$ cat src/rtl/ex_muldiv_iter.sv
// Iterative multiply/divide engine owning HI/LO; STEP bits retired per CALC cycle.
// Optional MULT early exit when MD_EARLY_OUT_EN is defined.
module ex_muldiv_iter #(
    parameter int unsigned WIDTH = 32,
    parameter int unsigned STEP  = 1
) (
    input  logic             clk,
    input  logic             rst,
    input  logic             start,
    input  logic [2:0]       func,
    input  logic             is_sign,
    input  logic [WIDTH-1:0] a,
    input  logic [WIDTH-1:0] b,
    input  logic             cancel,
    output logic             busy,
    output logic             done,
    output logic             dz,
    output logic [WIDTH-1:0] hi,
    output logic [WIDTH-1:0] lo
);

    localparam int unsigned N  = WIDTH / STEP;
    localparam int unsigned CW = $clog2(N + 1);
    localparam int unsigned W2 = 2 * WIDTH;

    localparam logic [2:0] FnMult = 3'b001;
    localparam logic [2:0] FnDiv  = 3'b010;
    localparam logic [2:0] FnMthi = 3'b011;
    localparam logic [2:0] FnMtlo = 3'b100;

    typedef enum logic [1:0] {StIdle, StCalc, StFix} state_e;

    state_e            state_q, state_d;
    logic [CW-1:0]     cnt_q, cnt_d;
    logic              div_q, div_d;
    logic              neg_q, neg_d;
    logic              neg_rem_q, neg_rem_d;
    logic              dz_q, dz_d;
    logic [W2-1:0]     acc_q, acc_d;
    logic [W2-1:0]     mcand_q, mcand_d;
    logic [WIDTH-1:0]  opb_q, opb_d;
    logic [WIDTH-1:0]  hi_q, hi_d;
    logic [WIDTH-1:0]  lo_q, lo_d;
    logic              done_q, done_d;
    logic              dz_out_q, dz_out_d;

    logic              a_neg, b_neg;
    logic [WIDTH-1:0]  abs_a, abs_b;
    logic [WIDTH-1:0]  rem_t, quo_t;
    logic [WIDTH:0]    sh;
    logic [W2-1:0]     res;

    assign a_neg = is_sign & a[WIDTH-1];
    assign b_neg = is_sign & b[WIDTH-1];
    assign abs_a = a_neg ? ('0 - a) : a;
    assign abs_b = b_neg ? ('0 - b) : b;

    always_comb begin
        state_d   = state_q;
        cnt_d     = cnt_q;
        div_d     = div_q;
        neg_d     = neg_q;
        neg_rem_d = neg_rem_q;
        dz_d      = dz_q;
        acc_d     = acc_q;
        mcand_d   = mcand_q;
        opb_d     = opb_q;
        hi_d      = hi_q;
        lo_d      = lo_q;
        done_d    = 1'b0;
        dz_out_d  = 1'b0;
        rem_t     = acc_q[W2-1:WIDTH];
        quo_t     = acc_q[WIDTH-1:0];
        sh        = '0;
        res       = '0;

        unique case (state_q)
            StIdle: begin
                if (start && !cancel) begin
                    case (func)
                        FnMult, FnDiv: begin
                            state_d   = StCalc;
                            cnt_d     = '0;
                            div_d     = (func == FnDiv);
                            neg_d     = a_neg ^ b_neg;
                            neg_rem_d = a_neg;
                            dz_d      = (func == FnDiv) && (b == '0);
                            opb_d     = abs_b;
                            if (func == FnDiv) begin
                                acc_d   = {{WIDTH{1'b0}}, abs_a};
                                mcand_d = '0;
                            end else begin
                                acc_d   = '0;
                                mcand_d = {{WIDTH{1'b0}}, abs_a};
                            end
                        end
                        FnMthi:  hi_d = a;
                        FnMtlo:  lo_d = a;
                        default: ;
                    endcase
                end
            end
            StCalc: begin
                if (cancel) begin
                    state_d = StIdle;
                end else begin
                    if (div_q) begin
                        // Restoring division on {remainder, dividend/quotient}
                        for (int i = 0; i < STEP; i++) begin
                            sh    = {rem_t, quo_t[WIDTH-1]};
                            quo_t = {quo_t[WIDTH-2:0], 1'b0};
                            if (sh >= {1'b0, opb_q}) begin
                                sh       = sh - {1'b0, opb_q};
                                quo_t[0] = 1'b1;
                            end
                            rem_t = sh[WIDTH-1:0];
                        end
                        acc_d = {rem_t, quo_t};
                    end else begin
                        for (int i = 0; i < STEP; i++) begin
                            if (opb_q[i]) acc_d = acc_d + (mcand_q << i);
                        end
                        mcand_d = mcand_q << STEP;
                        opb_d   = opb_q >> STEP;
                    end
                    cnt_d = cnt_q + CW'(1);
`ifdef MD_EARLY_OUT_EN
                    if ((cnt_q == CW'(N - 1)) || (!div_q && (opb_d == '0))) state_d = StFix;
`else
                    if (cnt_q == CW'(N - 1)) state_d = StFix;
`endif
                end
            end
            StFix: begin
                state_d = StIdle;
                if (!cancel) begin
                    done_d   = 1'b1;
                    dz_out_d = dz_q;
                    if (div_q) begin
                        lo_d = dz_q ? '1 : (neg_q ? ('0 - quo_t) : quo_t);
                        hi_d = neg_rem_q ? ('0 - rem_t) : rem_t;
                    end else begin
                        res  = neg_q ? ('0 - acc_q) : acc_q;
                        hi_d = res[W2-1:WIDTH];
                        lo_d = res[WIDTH-1:0];
                    end
                end
            end
            default: state_d = StIdle;
        endcase
    end

    always_ff @(posedge clk or negedge rst) begin
        if (!rst) begin
            state_q   <= StIdle;
            cnt_q     <= '0;
            div_q     <= 1'b0;
            neg_q     <= 1'b0;
            neg_rem_q <= 1'b0;
            dz_q      <= 1'b0;
            acc_q     <= '0;
            mcand_q   <= '0;
            opb_q     <= '0;
            hi_q      <= '0;
            lo_q      <= '0;
            done_q    <= 1'b0;
            dz_out_q  <= 1'b0;
        end else begin
            state_q   <= state_d;
            cnt_q     <= cnt_d;
            div_q     <= div_d;
            neg_q     <= neg_d;
            neg_rem_q <= neg_rem_d;
            dz_q      <= dz_d;
            acc_q     <= acc_d;
            mcand_q   <= mcand_d;
            opb_q     <= opb_d;
            hi_q      <= hi_d;
            lo_q      <= lo_d;
            done_q    <= done_d;
            dz_out_q  <= dz_out_d;
        end
    end

    assign busy = (state_q != StIdle);
    assign done = done_q;
    assign dz   = dz_out_q;
    assign hi   = hi_q;
    assign lo   = lo_q;

endmodule

$ cat config.mk
export PLATFORM = ihp-sg13g2
export DESIGN_NAME = ex_muldiv_iter
export DESIGN_NICKNAME = d
export VERILOG_FILES = /design/src/rtl/ex_muldiv_iter.sv
export SDC_FILE = /design/constraint.sdc
export NUM_CORES = 1
export LEC_CHECK = 0
export CORE_MARGIN = 22
export CORE_UTILIZATION = 45
export CTS_CLUSTER_SIZE = 5
export DETAILED_ROUTE_END_ITERATION = 10
export DONT_BUFFER_PORTS = 1
export SLEW_MARGIN = 20
export SYNTH_ARGS = -nofsm -noshare
export SYNTH_HDL_FRONTEND = slang
export SYNTH_SLANG_ARGS = --single-unit
$ cat constraint.sdc
create_clock -name clk -period 3.7 [get_ports clk]
set_clock_uncertainty 0.1 [all_clocks]
set_input_delay 0.37 -clock clk [delete_from_list [all_inputs] [get_ports clk]]
set_output_delay 0.37 -clock clk [all_outputs]
set_load 0.1 [all_outputs]
Word level (Yosys, flattened, before mapping)
Index checks and enable logic that the tools add are counted.

Word-level logic and storage cells: 106. Input port bits: 72. Output and inout port bits: 67. Register bits after elaboration: 238.

Magnitude comparators: 1. Reduce and logical (&&, ||, !) cells: 16. Multiplexer cells: 49. Equal/unequal tests: 16. Bitwise gates (word level): 3. $add $sub $neg: 8.

Operator list (number): 32-bit two-way mux (20); 64-bit two-way mux (10); 64-bit one-hot mux with 2 select lines (2); 32-bit one-hot mux with 2 select lines (3); 1-bit by 32-bit subtractor with 32-bit output (first input constant) (4); 64-bit adder (1); 1-bit by 64-bit subtractor with 64-bit output (first input constant) (1); 33-bit by 32-bit >= comparator with 1-bit output (1); 32-bit zero test (1); 32-bit subtractor (1); 6-bit two-way mux (3); 2-bit != test (second input constant) (7); 6-bit one-hot mux with 2 select lines (1); 4-bit AND reduction (3); 5-bit AND reduction (2); 2-bit two-way mux (4); 6-bit by 1-bit adder with 6-bit output (second input constant) (1); 3-bit by 2-bit equality test with 1-bit output (second input constant) (2); 6-bit by 5-bit equality test with 1-bit output (second input constant) (1); 3-bit != test (second input constant) (2); 3-bit AND reduction (2); 2-bit nonzero test (3); 1-bit two-way mux (5); 2-bit one-hot mux with 2 select lines (1); 10 further kinds (12).

Depth between registers and ports, before layout
Gate-level depths: netlist of run 1.

Word-level depth: 6. Mapped depth: 22. Gate-level depth less buffers: 15.

Worst setup path before layout of run 1
Ideal clock, no wire load.

Path kind: flip-flop to flip-flop. Start: register acc_q[1]. End: register hi_q[31], in the netlist hi[31]. Path buffers: 8. Cell stages (with the launch flop): 23. Setup slack: 0.890 ns. Arrival time: 2.589 ns. Cell sequence: dfrbpq_1 > buf_8 > nor4_2 > nand4_1 > buf_2 > or4_1 > or4_1 > buf_4 > or4_1 > buf_4 > or4_1 > buf_4 > or3_1 > buf_4 > nor4_2 > a21oi_2 > buf_8 > nor2b_2 > buf_8 > a21oi_2 > xnor2_1 > a21oi_1 > mux2_1.

Cells in the longest elaborated chain, start to end: 5.

RTL lines: start: declaration (RTL line 39) `logic [W2-1:0] acc_q, acc_d;`; start signal: assignment (RTL line 161) `acc_q <= '0;`; start signal: assignment (RTL line 175) `acc_q <= acc_d;`; 1-bit by 64-bit subtractor with 64-bit output (RTL line 143) `res = neg_q ? ('0 - acc_q) : acc_q;`; 64-bit two-way mux (RTL line 143); 32-bit two-way mux (RTL line 139) `if (div_q) begin`; 32-bit two-way mux (RTL line 136) `if (!cancel) begin`; 32-bit one-hot mux with 2 select lines (RTL line 77) `unique case (state_q)`; end signal: assignment (RTL line 178) `hi_q <= hi_d;`; end: declaration (RTL line 42) `logic [WIDTH-1:0] hi_q, hi_d;`.

Every way passes these cells. The select of a mux whose other input is x is not followed. A chain may end at the register's enable or synchronous reset.

Worst setup path in the final report of run 1
Start: register acc_q[49]. End: register acc_q[61].

Cells in the longest elaborated chain, start to end: 5.

RTL lines: 64-bit adder, or another cell as far along (RTL line 121) `if (opb_q[i]) acc_d = acc_d + (mcand_q << i);`; 64-bit two-way mux or 32-bit two-way mux (tied branches) (RTL line 121, 112); 64-bit two-way mux (*) (RTL line 107) `if (div_q) begin`; 64-bit two-way mux (*) (RTL line 104) `if (cancel) begin`; 64-bit one-hot mux with 2 select lines (*) (RTL line 77).

Mark *: on every way between the ends. The rest lies on a longest branch, timed or not. The select of a mux whose other input is x is not followed.

==> run summary, run 1 <==
* **result of the run** finished, final reports clean
* **DRC Markers** 0
* **top cells by area, synth** sg13g2_dfrbpq_1 32%, sg13g2_xnor2_1 7.6%, sg13g2_o21ai_1 7.1%
* **total setup violations reported at the end of the flow** 0
* **Gate Count Post-Synth** 2769
* **Max H-tree Level** 3
* **Seq cells post-synth** 238
* **Starting DRT DRC Count** 1616
* **fill count** 4833
* **vias in the first global route** 18210
* **leftover overflow at the end of global routing** 0
* **count of maximum capacitance violations** 0
* **I/O pins** 139
* **die span in x** 328.8 um
* **leakage power of the design** 2904 nW
* **area of the placeable core** 0.08070 sq mm
* **first-pass iteration count of the detailed router** 5
* **actual transition at the worst max-transition pin** 0.5850 ns
* **crit path launch type** flop
* **placed cell areas** 0.03475 sq mm
* **Sw Ratio** 35.11%
* **Hold-fix buffers, CTS** 0
* **global-route wire length before repair** 134.7 mm
* **hold crit path type** input pin to flop
* **critical path class** flop to flop
* **total number of vias** 19650
* **area growth from synthesis to final layout** 2.326%
* **total half-perimeter wirelength after legalization and detailed placement** 71.89 mm
* **Avg WL per Cell** 34.08 um
* **number of synthesis warnings** 1
* **area of the multi-input gates** 0.02069 sq mm
* **number of diodes** 0
* **most common cell after layout, fill and taps aside** sg13g2_o21ai_1
* **Cell variety after synth** 39
* **routed wl Metal3** 38.33 mm
* **final standard cell area without fillers** 0.03735 sq mm
* **proportion of layout cells with a drive suffix above 1** 3.589%
* **CTS tree** built
* **Reg area** 0.01166 sq mm
* **post-detailed-routing wire length** 91.15 mm
* **cell taking the most area after synthesis** sg13g2_dfrbpq_1
* **synthesized area divided by synthesized cell count** 13.18 sq um
* **Mapped Nets** 2841
* **number of nets with antenna violations after routing** 0
* **sw power** 4.366 mW
* **FP Rows** 75
* **tapcells inserted** 0
* **Num CTS Buffers** 57
* **post-route setup slack** 0.3016 ns
* **clk root buf** sg13g2_buf_16
* **data arrival time of the critical path** 3.43 ns
* **minimum clock period** 3.398 ns
* **I/O Buffers** 0
* **share of Yosys cell area claimed by the top area cell type** 31.94%
* **Fin Setup TNS** 0 ns
* **overall global routing resource usage** 10.73%
* **number of cells upsized or downsized after cts** 0
* **total power per unit cell area** 332.9 mW/mm^2
* **portion of the post-synthesis area used by sequential elements** 31.94%
* **Setup WS pre-CTS** 0.3092 ns
* **sum of routed wire segments on Metal2** 45.07 mm
* **Metal4 Wirelength** 7.495 mm
* **Highest Clock Rate** 294.3 MHz
* **area enclosed by the die boundary** 0.1081 sq mm
* **VDD IR-drop max** 5.790 mV
* **pins over their fanout limit** 0
* **maximum fanout count along the critical path** 8
* **highest metal layer with signal wires** Metal5
* **Reg power frac** 43.8%
* **cell area after synthesis** 0.03651 sq mm
* **Period Utilization, post-route** 91.85%
* **clk buf depth** 3
* **category of the worst setup path capture point** flop
* **CTS clk-pin slew, worst paths** 0.02 ns
* **Skew-Pair Late Insertion Delay** 0.28 ns
* **Die Height** 328.8 um
* **final number of max-transition violations** 0
* **routed vias/inst** 7.345
* **RSZ-0062 raised after global routing** false
* **weighted congestion at the end of routability-driven global placement** 0.5240
* **antenna violations before repair** 0
* **combinational share of power** 30.3%
* **most frequent cells in the layout** 285 x sg13g2_o21ai_1, 246 x sg13g2_nor2_1, 238 x sg13g2_dfrbpq_1, 229 x sg13g2_a21oi_1, 223 x sg13g2_nand2_1
* **largest net degree at the start of global routing** 239
* **clock network fraction of design power** 25.9%
* **number of sinks driven by the clock tree** 238
* **# nets final** 2748
* **max_slew headroom** 76.67%
* **initial standard-cell utilization of the core** 45.24%
* **Int Pwr** 8.065 mW
* **number of endpoints with negative hold slack in the final report** 0
* **Required @ worst endpoint** 3.74 ns
==> per-stage QoR <==
stage | util, % | power, mW | cells | hold slack (ns)
final | 46.29 | 12.43 | 2675 | 0.08061
after global placement | 43.07 | 9.049 | 2616 | 0.1712
after floorplan | - | 8.478 | 2769 | 0.1594
after CTS | 46.28 | 12.37 | 2674 | 0.02371
after global routing | 46.29 | 12.99 | 2675 | 0.03689
after detailed placement | 43.07 | 9.154 | 2616 | 0.1744
==> sequential cells by signal, summed over array words and instances, names as in the netlist, 2 cells and up <==
name and cells:
state_q 2, mcand_q 64, lo 32, cnt_q 6, acc_q 64, opb_q 32
hi 32
==> logic make-up after synthesis <==
kind of cell,Yosys count,synth area share (%)
AO/OA/AOI/OAI,803,22.67
XOR/XNOR,261,10.38
buffers and inverters,518,11.39
flip-flops,238,31.94
multiplexers,35,1.740
AND/OR/NAND/NOR,914,21.88
==> cells in the mapped netlist (all sizes together) <==
cell and number:
buf 371, mux2 35, or2 40, nand2 227, a221oi 88, dfrbpq 238, and2 56, nand3 45
nand4 22, xor2 71, nor4 43, nand2b 59, or3 14, and3 9, nor2b 50, a21o 72
and4 4, a21oi 234, nor3 65, xnor2 190, a22oi 124, o21ai 285, nand3b 15, inv 147
nor2 249, or4 16
==> power by group through the flow <==
stage / clock network, mW / logic [mW] / registers (mW)
detailed placement: 0 / 3.68 / 5.48
global route: 3.33 / 4.12 / 5.54
CTS: 3.21 / 3.70 / 5.46
floorplan: 0 / 3.48 / 5.00
global placement: 0 / 3.59 / 5.46
finish: 3.22 / 3.77 / 5.45
==> path summary, 6_finish.rpt <==
kind                            from    endpoint  slack, ns  cells after the start
max in group asynchronous        rst  mcand_q[3]       3.09                      0
max reg2reg                acc_q[49]   acc_q[61]       0.30                     14
min reg2reg                 cnt_q[5]  state_q[1]       0.18                      1
max                        acc_q[49]   acc_q[61]       0.30                     14
min                           cancel        done       0.08                      1
min in group asynchronous        rst   opb_q[29]       0.13                      0
==> timing repair <==
action                                 in CTS  in global routing
endpoints found under the hold margin       0                  0
setup buffers                               0                  1
setup endpoints to repair                   0                  2
==> critical path, cell delays in order (launching register included) <==
cell             delay (ns)
sg13g2_dfrbpq_1        0.30
sg13g2_xnor2_1         0.13
sg13g2_nor4_1          0.22
sg13g2_nand2_1         0.11
sg13g2_nor4_1          0.44
sg13g2_nand4_1         0.31
sg13g2_o21ai_1         0.29
sg13g2_a221oi_1        0.16
sg13g2_o21ai_1         0.30
sg13g2_a22oi_1         0.16
sg13g2_nor3_2          0.19
sg13g2_nor2b_2         0.21
sg13g2_xnor2_1         0.12
sg13g2_a21oi_1         0.10
sg13g2_o21ai_1         0.12
==> cell type report <==
| type | instances | share of cell area, % |
|---|---|---|
| clock buffer | 57 | 6.922 |
| sequential | 238 | 31.21 |
| multi-input combinational | 2013 | 55.39 |
| timing repair buffer | 219 | 4.313 |
| clock inverter | 1 | 0.01943 |
| inverter | 147 | 2.147 |
==> metal layers <==
metal / track usage, % / up-vias
Metal1: - / 9391
Metal2: 27.09 / 9259
Metal3: 15.97 / 969
Metal4: 1.063 / 30
Metal5: 0.05707 / -
Note: power is estimated with default switching activity, not from simulation.
==> inputs of run 2 (changes only) <==
--- a/config.mk
+++ b/config.mk
@@ -5,6 +5,7 @@
 export SDC_FILE = /design/constraint.sdc
 export NUM_CORES = 1
 export LEC_CHECK = 0
+export ABC_AREA = 1
 export CORE_MARGIN = 22
 export CORE_UTILIZATION = 45
 export CTS_CLUSTER_SIZE = 5
==> run 2 against run 1 <==
  * The run now ends with negative setup slack unresolved
  * Sequential share of layout area increased by 0.16 points
  * Design area is 0.48% lower
  * Clock power fell by 7.5%
  * Power grew 0.59%
  * Critical path type unchanged
  * Synthesized cell count is 2.6% higher
  * Sequential power is 3% higher
  * Largest cell class unchanged
  * Setup slack lost 0.34 ns
  * Flip-flop and latch count stayed put
  * First-iteration DRC count shrank 14%
  * Register-to-register slack worse by 0.34 ns
==> run summary, run 2 <==
* **area of the placeable core** 0.07433 sq mm
* **number of synthesis warnings** 1
* **most numerous cell on the critical path** sg13g2_nor2_2
* **Highest Clock Rate** 267.8 MHz
* **Period Utilization, post-route** 100.9%
* **Max H-tree Level** 3
* **total half-perimeter wirelength after legalization and detailed placement** 67.12 mm
* **tapcells inserted** 0
* **Reg area** 0.01166 sq mm
* **portion of the post-synthesis area used by sequential elements** 34.64%
* **Num CTS Buffers** 57
* **antenna violations before repair** 0
* **crit-path max cell delay** 0.18 ns
* **RSZ-0062 raised after global routing** true
* **crit path launch type** flop
* **Sw Ratio** 36.06%
* **Gate Count Post-Synth** 2842
* **Avg WL per Cell** 28.23 um
* **I/O pins** 139
* **most used standard cell by instance count after synthesis** sg13g2_nand2_1
* **global-route wire length before repair** 126.4 mm
* **critical path class** flop to flop
* **CTS tree** built
* **clk buf depth** 3
* **Int Pwr** 7.995 mW
* **most frequent cells in the layout** 460 x sg13g2_nand2_1, 368 x sg13g2_inv_1, 301 x sg13g2_a21oi_1, 301 x sg13g2_buf_1, 286 x sg13g2_o21ai_1
* **Required @ worst endpoint** 3.80 ns
* **slowest cell on the critical path** sg13g2_dfrbpq_1
* **category of the worst setup path capture point** flop
* **final number of max-transition violations** 0
* **data arrival time of the critical path** 3.83 ns
* **Skew-Pair Late Insertion Delay** 0.33 ns
* **Total Power Consumption** 12.51 mW
* **post-route setup slack** -0.03444 ns
* **Cell variety after synth** 38
* **Mapped Nets** 2914
* **VDD IR-drop max** 8.009 mV
* **FP Rows** 72
* **Die Height** 317.5 um
* **minimum clock period** 3.734 ns
* **die span in x** 317.5 um
* **count of maximum capacitance violations** 0
* **clock network fraction of design power** 23.9%
* **Starting DRT DRC Count** 1395
* **routed vias/inst** 6.574
* **Regs by FF count** acc_q (64), mcand_q (64)
* **actual transition at the worst max-transition pin** 0.5268 ns
* **utilization of the core after routing** 50.01%
* **leakage power of the design** 2496 nW
* **number of sinks driven by the clock tree** 238
* **initial standard-cell utilization of the core** 45.29%
* **total number of vias** 19850
* **failing checks** negative setup slack
* **pins over their fanout limit** 0
* **top post-synthesis cells by count** 488 x sg13g2_nand2_1, 377 x sg13g2_inv_1, 314 x sg13g2_a21oi_1, 286 x sg13g2_o21ai_1, 260 x sg13g2_nor2_1
* **maximum fanout count along the critical path** 3
* **most used flip-flop cell after synthesis** sg13g2_dfrbpq_1
* **most common cell after layout, fill and taps aside** sg13g2_nand2_1
* **# nets final** 3093
* **max_slew headroom** 78.99%
* **total setup violations reported at the end of the flow** 5
* **area of the multi-input gates** 0.01829 sq mm
* **area enclosed by the die boundary** 0.1008 sq mm
* **synthesized area divided by synthesized cell count** 11.84 sq um
* **proportion of layout cells with a drive suffix above 1** 6.523%
* **CTS clk-pin slew, worst paths** 0.02 ns
* **cell taking the most area after synthesis** sg13g2_dfrbpq_1
* **combinational share of power** 31.4%
* **Seq cells post-synth** 238
* **leftover overflow at the end of global routing** 0
* **Worst Path Buf+Inv** 10
* **top cells by area, synth** sg13g2_dfrbpq_1 35%, sg13g2_nand2_1 11%, sg13g2_a21oi_1 8.5%
* **first-pass iteration count of the detailed router** 7
* **result of the run** finished with violations
* **I/O Buffers** 0
* **top cell family by delay on the critical path** simple AND/OR/NAND/NOR gates
* **share of Yosys cell area claimed by the top area cell type** 34.64%
* **area growth from synthesis to final layout** 10.44%
* **largest net degree at the start of global routing** 239
* **weighted congestion at the end of routability-driven global placement** 0.5262
* **post-detailed-routing wire length** 85.25 mm
* **clk root buf** sg13g2_buf_8
* **hold crit path type** input pin to flop
* **number of endpoints with negative hold slack in the final report** 0
* **total power per unit cell area** 336.4 mW/mm^2
* **sw power** 4.510 mW
* **number of nets with antenna violations after routing** 0
* **vias in the first global route** 18130
* **number of diodes** 0
* **overall global routing resource usage** 10.59%
* **DRC Markers** 0
* **cell area after synthesis** 0.03366 sq mm
* **Reg power frac** 44.8%
* **fill count** 4470
run 2: per-layer routing:
layer,wire (um),global-route usage [%]
Metal3,37070,16.73
Metal5,46,0
Metal2,41670,25.93
Metal4,6458,0.6841
run 2: repair_timing:
action                                 CTS  global route
endpoints found under the hold margin    3             0
cloned                                   0             0
hold buffers                             2             0
resized for setup                        1            88
setup buffers                            0            48
pin swaps                                0            37
setup endpoints to repair                1            63
run 2: cells by family after synthesis:
family          after synthesis  share of synthesized area, %
xor+xnor                    104                         4.485
mux                           1                       0.05391
compound gates              792                         22.76
flops                       238                         34.64
simple gates               1106                         26.40
buf+inv                     601                         11.66
run 2: final cells by class:
| class | instances | area share (%) |
|---|---|---|
| clock buffer | 57 | 6.428 |
| clock inverter | 1 | 0.01952 |
| inverter | 384 | 5.749 |
| multi-input combinational | 2003 | 49.19 |
| sequential | 238 | 31.38 |
| timing repair buffer | 337 | 7.233 |
run 2: power groups by stage:
stage	combinational (mW)	sequential, mW	clock (mW)
3_3_place_gp	3.57	5.61	0
2_1_floorplan	3.05	5.29	0
3_5_place_dp	3.66	5.63	0
5_1_grt	4.34	5.69	3.10
6_report	3.92	5.60	2.98
4_1_cts	3.68	5.61	2.99
run 2: path summary, 6_finish.rpt:
| kind | startpoint | end | slack (ns) | cells past startpoint |
|---|---|---|---|---|
| worst max-delay path | acc_q[0] | hi[28] | -0.03 | 42 |
| worst min-delay path | a[0] | mcand_q[0] | 0.05 | 2 |
| worst max register to register | acc_q[0] | hi[28] | -0.03 | 42 |
| worst min register to register | cnt_q[3] | cnt_q[3] | 0.18 | 2 |
| max in group asynchronous | rst | mcand_q[41] | 3.18 | 0 |
| min in group asynchronous | rst | mcand_q[22] | 0.10 | 0 |
run 2: through the flow:
stage | cell area (sq um) | cells | hold slack [ns] | setup TNS, ns | setup slack [ns]
detailed placement | 34030 | 2914 | 0.1751 | -0.03964 | -0.02992
finish | 37180 | 3020 | 0.05409 | -0.06888 | -0.03444
global placement | 34030 | 2914 | 0.1721 | 0 | 0.004280
floorplan | 33660 | 2842 | 0.1618 | 0 | 0.1599
global route | 37180 | 3020 | 0.006018 | -5.438 | -0.2967
CTS | 36460 | 2974 | 0.02394 | 0 | 0.03530
==> inputs of run 3 (changes only) <==
--- a/config.mk
+++ b/config.mk
@@ -6,11 +6,14 @@
 export NUM_CORES = 1
 export LEC_CHECK = 0
 export ABC_AREA = 1
+export CELL_PAD_IN_SITES_DETAIL_PLACEMENT = 2
+export CELL_PAD_IN_SITES_GLOBAL_PLACEMENT = 2
 export CORE_MARGIN = 22
-export CORE_UTILIZATION = 45
+export CORE_UTILIZATION = 39
 export CTS_CLUSTER_SIZE = 5
 export DETAILED_ROUTE_END_ITERATION = 10
 export DONT_BUFFER_PORTS = 1
+export PLACE_DENSITY_LB_ADDON = 0.1
 export SLEW_MARGIN = 20
 export SYNTH_ARGS = -nofsm -noshare
 export SYNTH_HDL_FRONTEND = slang
==> run 3 against run 2 <==
  * The run still ends with negative setup slack unresolved
  * Count of clock-buffer cells in the layout is the same
  * Via count grew 10%
  * Flip-flop and latch count is the same
  * Combinational power grew 19%
  * Highest routed layer unchanged
==> run summary, run 3 (synthesis results as in run 2) <==
* **result of the run** finished with violations
* **failing checks** negative setup slack
* **hold crit path type** input pin to flop
* **critical path class** flop to flop
* **global-route wire length before repair** 167.6 mm
* **most frequent cells in the layout** 540 x sg13g2_buf_1, 411 x sg13g2_nand2_1, 360 x sg13g2_inv_1, 293 x sg13g2_a21oi_1, 286 x sg13g2_o21ai_1
* **actual transition at the worst max-transition pin** 0.5495 ns
* **DP Cell Count** 2969
* **Skew-Pair Late Insertion Delay** 0.29 ns
* **clk root buf** sg13g2_buf_16
* **die span in x** 337.8 um
* **VDD IR-drop max** 9.294 mV
* **CTS tree** built
* **final number of max-transition violations** 0
* **slowest cell on the critical path** sg13g2_dfrbpq_2
* **I/O Buffers** 0
* **final non-filler cell total** 3290
* **maximum fanout count along the critical path** 2
* **pins over their fanout limit** 0
* **worst setup slack for register-to-register paths** -0.84 ns
* **leftover overflow at the end of global routing** 0
* **total setup violations reported at the end of the flow** 37
* **RSZ-0062 raised after global routing** true
* **total power per unit cell area** 339.9 mW/mm^2
* **area growth from synthesis to final layout** 18.80%
* **Die Height** 337.8 um
* **Max H-tree Level** 3
* **initial standard-cell utilization of the core** 39.44%
* **first-pass iteration count of the detailed router** 5
* **Required @ worst endpoint** 3.75 ns
* **total half-perimeter wirelength after legalization and detailed placement** 82.47 mm
* **most numerous cell on the critical path** sg13g2_buf_1
* **# nets final** 3363
* **crit path launch type** flop
* **Reg area** 0.01166 sq mm
* **minimum clock period** 4.542 ns
* **most common cell after layout, fill and taps aside** sg13g2_buf_1
* **I/O pins** 139
* **category of the worst setup path capture point** flop
* **CTS clk-pin slew, worst paths** 0.02 ns
* **number of nets with antenna violations after routing** 0
* **post-route setup slack** -0.8418 ns
* **FP Rows** 77
* **Fin Setup TNS** -17.27 ns
* **clk buf depth** 3
* **tapcells inserted** 0
* **number of diodes** 0
* **Regs by FF count** acc_q (64), mcand_q (64)
* **number of sinks driven by the clock tree** 238
* **Highest Clock Rate** 220.2 MHz
* **DRC Markers** 0
* **leakage power of the design** 2960 nW
* **vias in the first global route** 21690
* **Starting DRT DRC Count** 1347
* **final standard cell area without fillers** 0.03999 sq mm
* **routed vias/inst** 6.640
* **area of the multi-input gates** 0.01860 sq mm
* **Period Utilization, post-route** 122.8%
* **utilization of the core after routing** 46.85%
* **data arrival time of the critical path** 4.59 ns
* **placed cell areas** 0.03443 sq mm
* **proportion of layout cells with a drive suffix above 1** 9.605%
* **cell count of the worst reg-to-reg path** 51
* **Hold Crit Depth** 1
* **Avg WL per Cell** 36.09 um
* **total number of vias** 21850
* **worst reg2reg path endpoint** lo[21]
* **post-detailed-routing wire length** 118.7 mm
* **antenna violations before repair** 0
* **weighted congestion at the end of routability-driven global placement** 0.4954
* **capturing instance or port of the critical path** lo[21]
* **overall global routing resource usage** 12.85%
* **timing startpoint of the critical path** acc_q[0]
* **largest net degree at the start of global routing** 239
* **crit-path max cell delay** 0.18 ns
* **fill count** 5928
* **number of endpoints with negative hold slack in the final report** 0
* **Reg-to-Reg Start** acc_q[0]
* **max_slew headroom** 78.09%
* **Num CTS Buffers** 57
* **area enclosed by the die boundary** 0.1141 sq mm
* **count of maximum capacitance violations** 0
* **area of the placeable core** 0.08536 sq mm
run 3: cell count changes in the layout (fill, tap and decap cells not counted), moves of 13 or more:
cell / delta
sg13g2_buf_1: +239
sg13g2_nand2_1: -49
sg13g2_nand2_2: +49
sg13g2_buf_2: +21
sg13g2_nor2_1: -17
sg13g2_nor2_2: +17
sg13g2_buf_16: +13
run 3: worst max-delay path, delay by kind of cell (launching register included):
kind	cells	cell delay, ns
and+or+nand+nor	20	1.84
DFF	1	0.18
buffers and inverters	30	2.19
AOI/OAI and AO/OA	1	0.08
run 3: power breakdown:
| group | internal (mW) | total, mW | switching, mW |
|---|---|---|---|
| clock network | 2.24 | 3.27 | 1.03 |
| logic | 1.75 | 4.68 | 2.93 |
| registers | 4.42 | 5.64 | 1.22 |
| total | 8.41 | 13.6 | 5.18 |
run 3: layout make-up:
type,instances,share of cell area (%)
Clock inverter,1,0.01815
Clock buffer,57,6.465
Multi-Input combinational cell,2003,46.52
Sequential cell,238,29.17
Timing Repair Buffer,607,12.41
Inverter,384,5.417
run 3: metrics by stage:
stage	total power, mW	hold WS, ns	worst slack (ns)
after floorplan	8.347	0.1618	0.1599
after global placement	9.381	0.1743	-0.1145
after detailed placement	9.603	0.1915	-0.2598
after CTS	12.94	0.02411	-0.02284
after global routing	14.27	0.01907	-1.270
final	13.59	0.07226	-0.8418
run 3: layer usage:
layer   GRT usage, %  up-vias  wire length (um)  part of all wire (%)
Metal5             0        -                39                 0.033
Metal4         1.395        4              7845                   6.6
Metal3         18.52      814             47620                    40
Metal2         33.18    10610             63230                    53
Metal1             -    10420                 -                     -
run 3: repair_timing:
item,in CTS,in global routing
endpoints found under the hold margin,2,0
endpoints found under the setup margin,26,89
setup buffers,177,191
resized for setup,16,208
hold buffers,1,0
pin swaps,5,73
run 3: how the worst min path moves through the flow:
| stage | startpoint | endpoint |
|---|---|---|
| after floorplan | cnt_q[3] | cnt_q[3] |
| after global placement | cnt_q[3] | cnt_q[3] |
| after detailed placement | cnt_q[3] | cnt_q[3] |
| after CTS | b[31] | neg_q |
| after global routing | b[31] | neg_q |
| final | b[31] | neg_q |
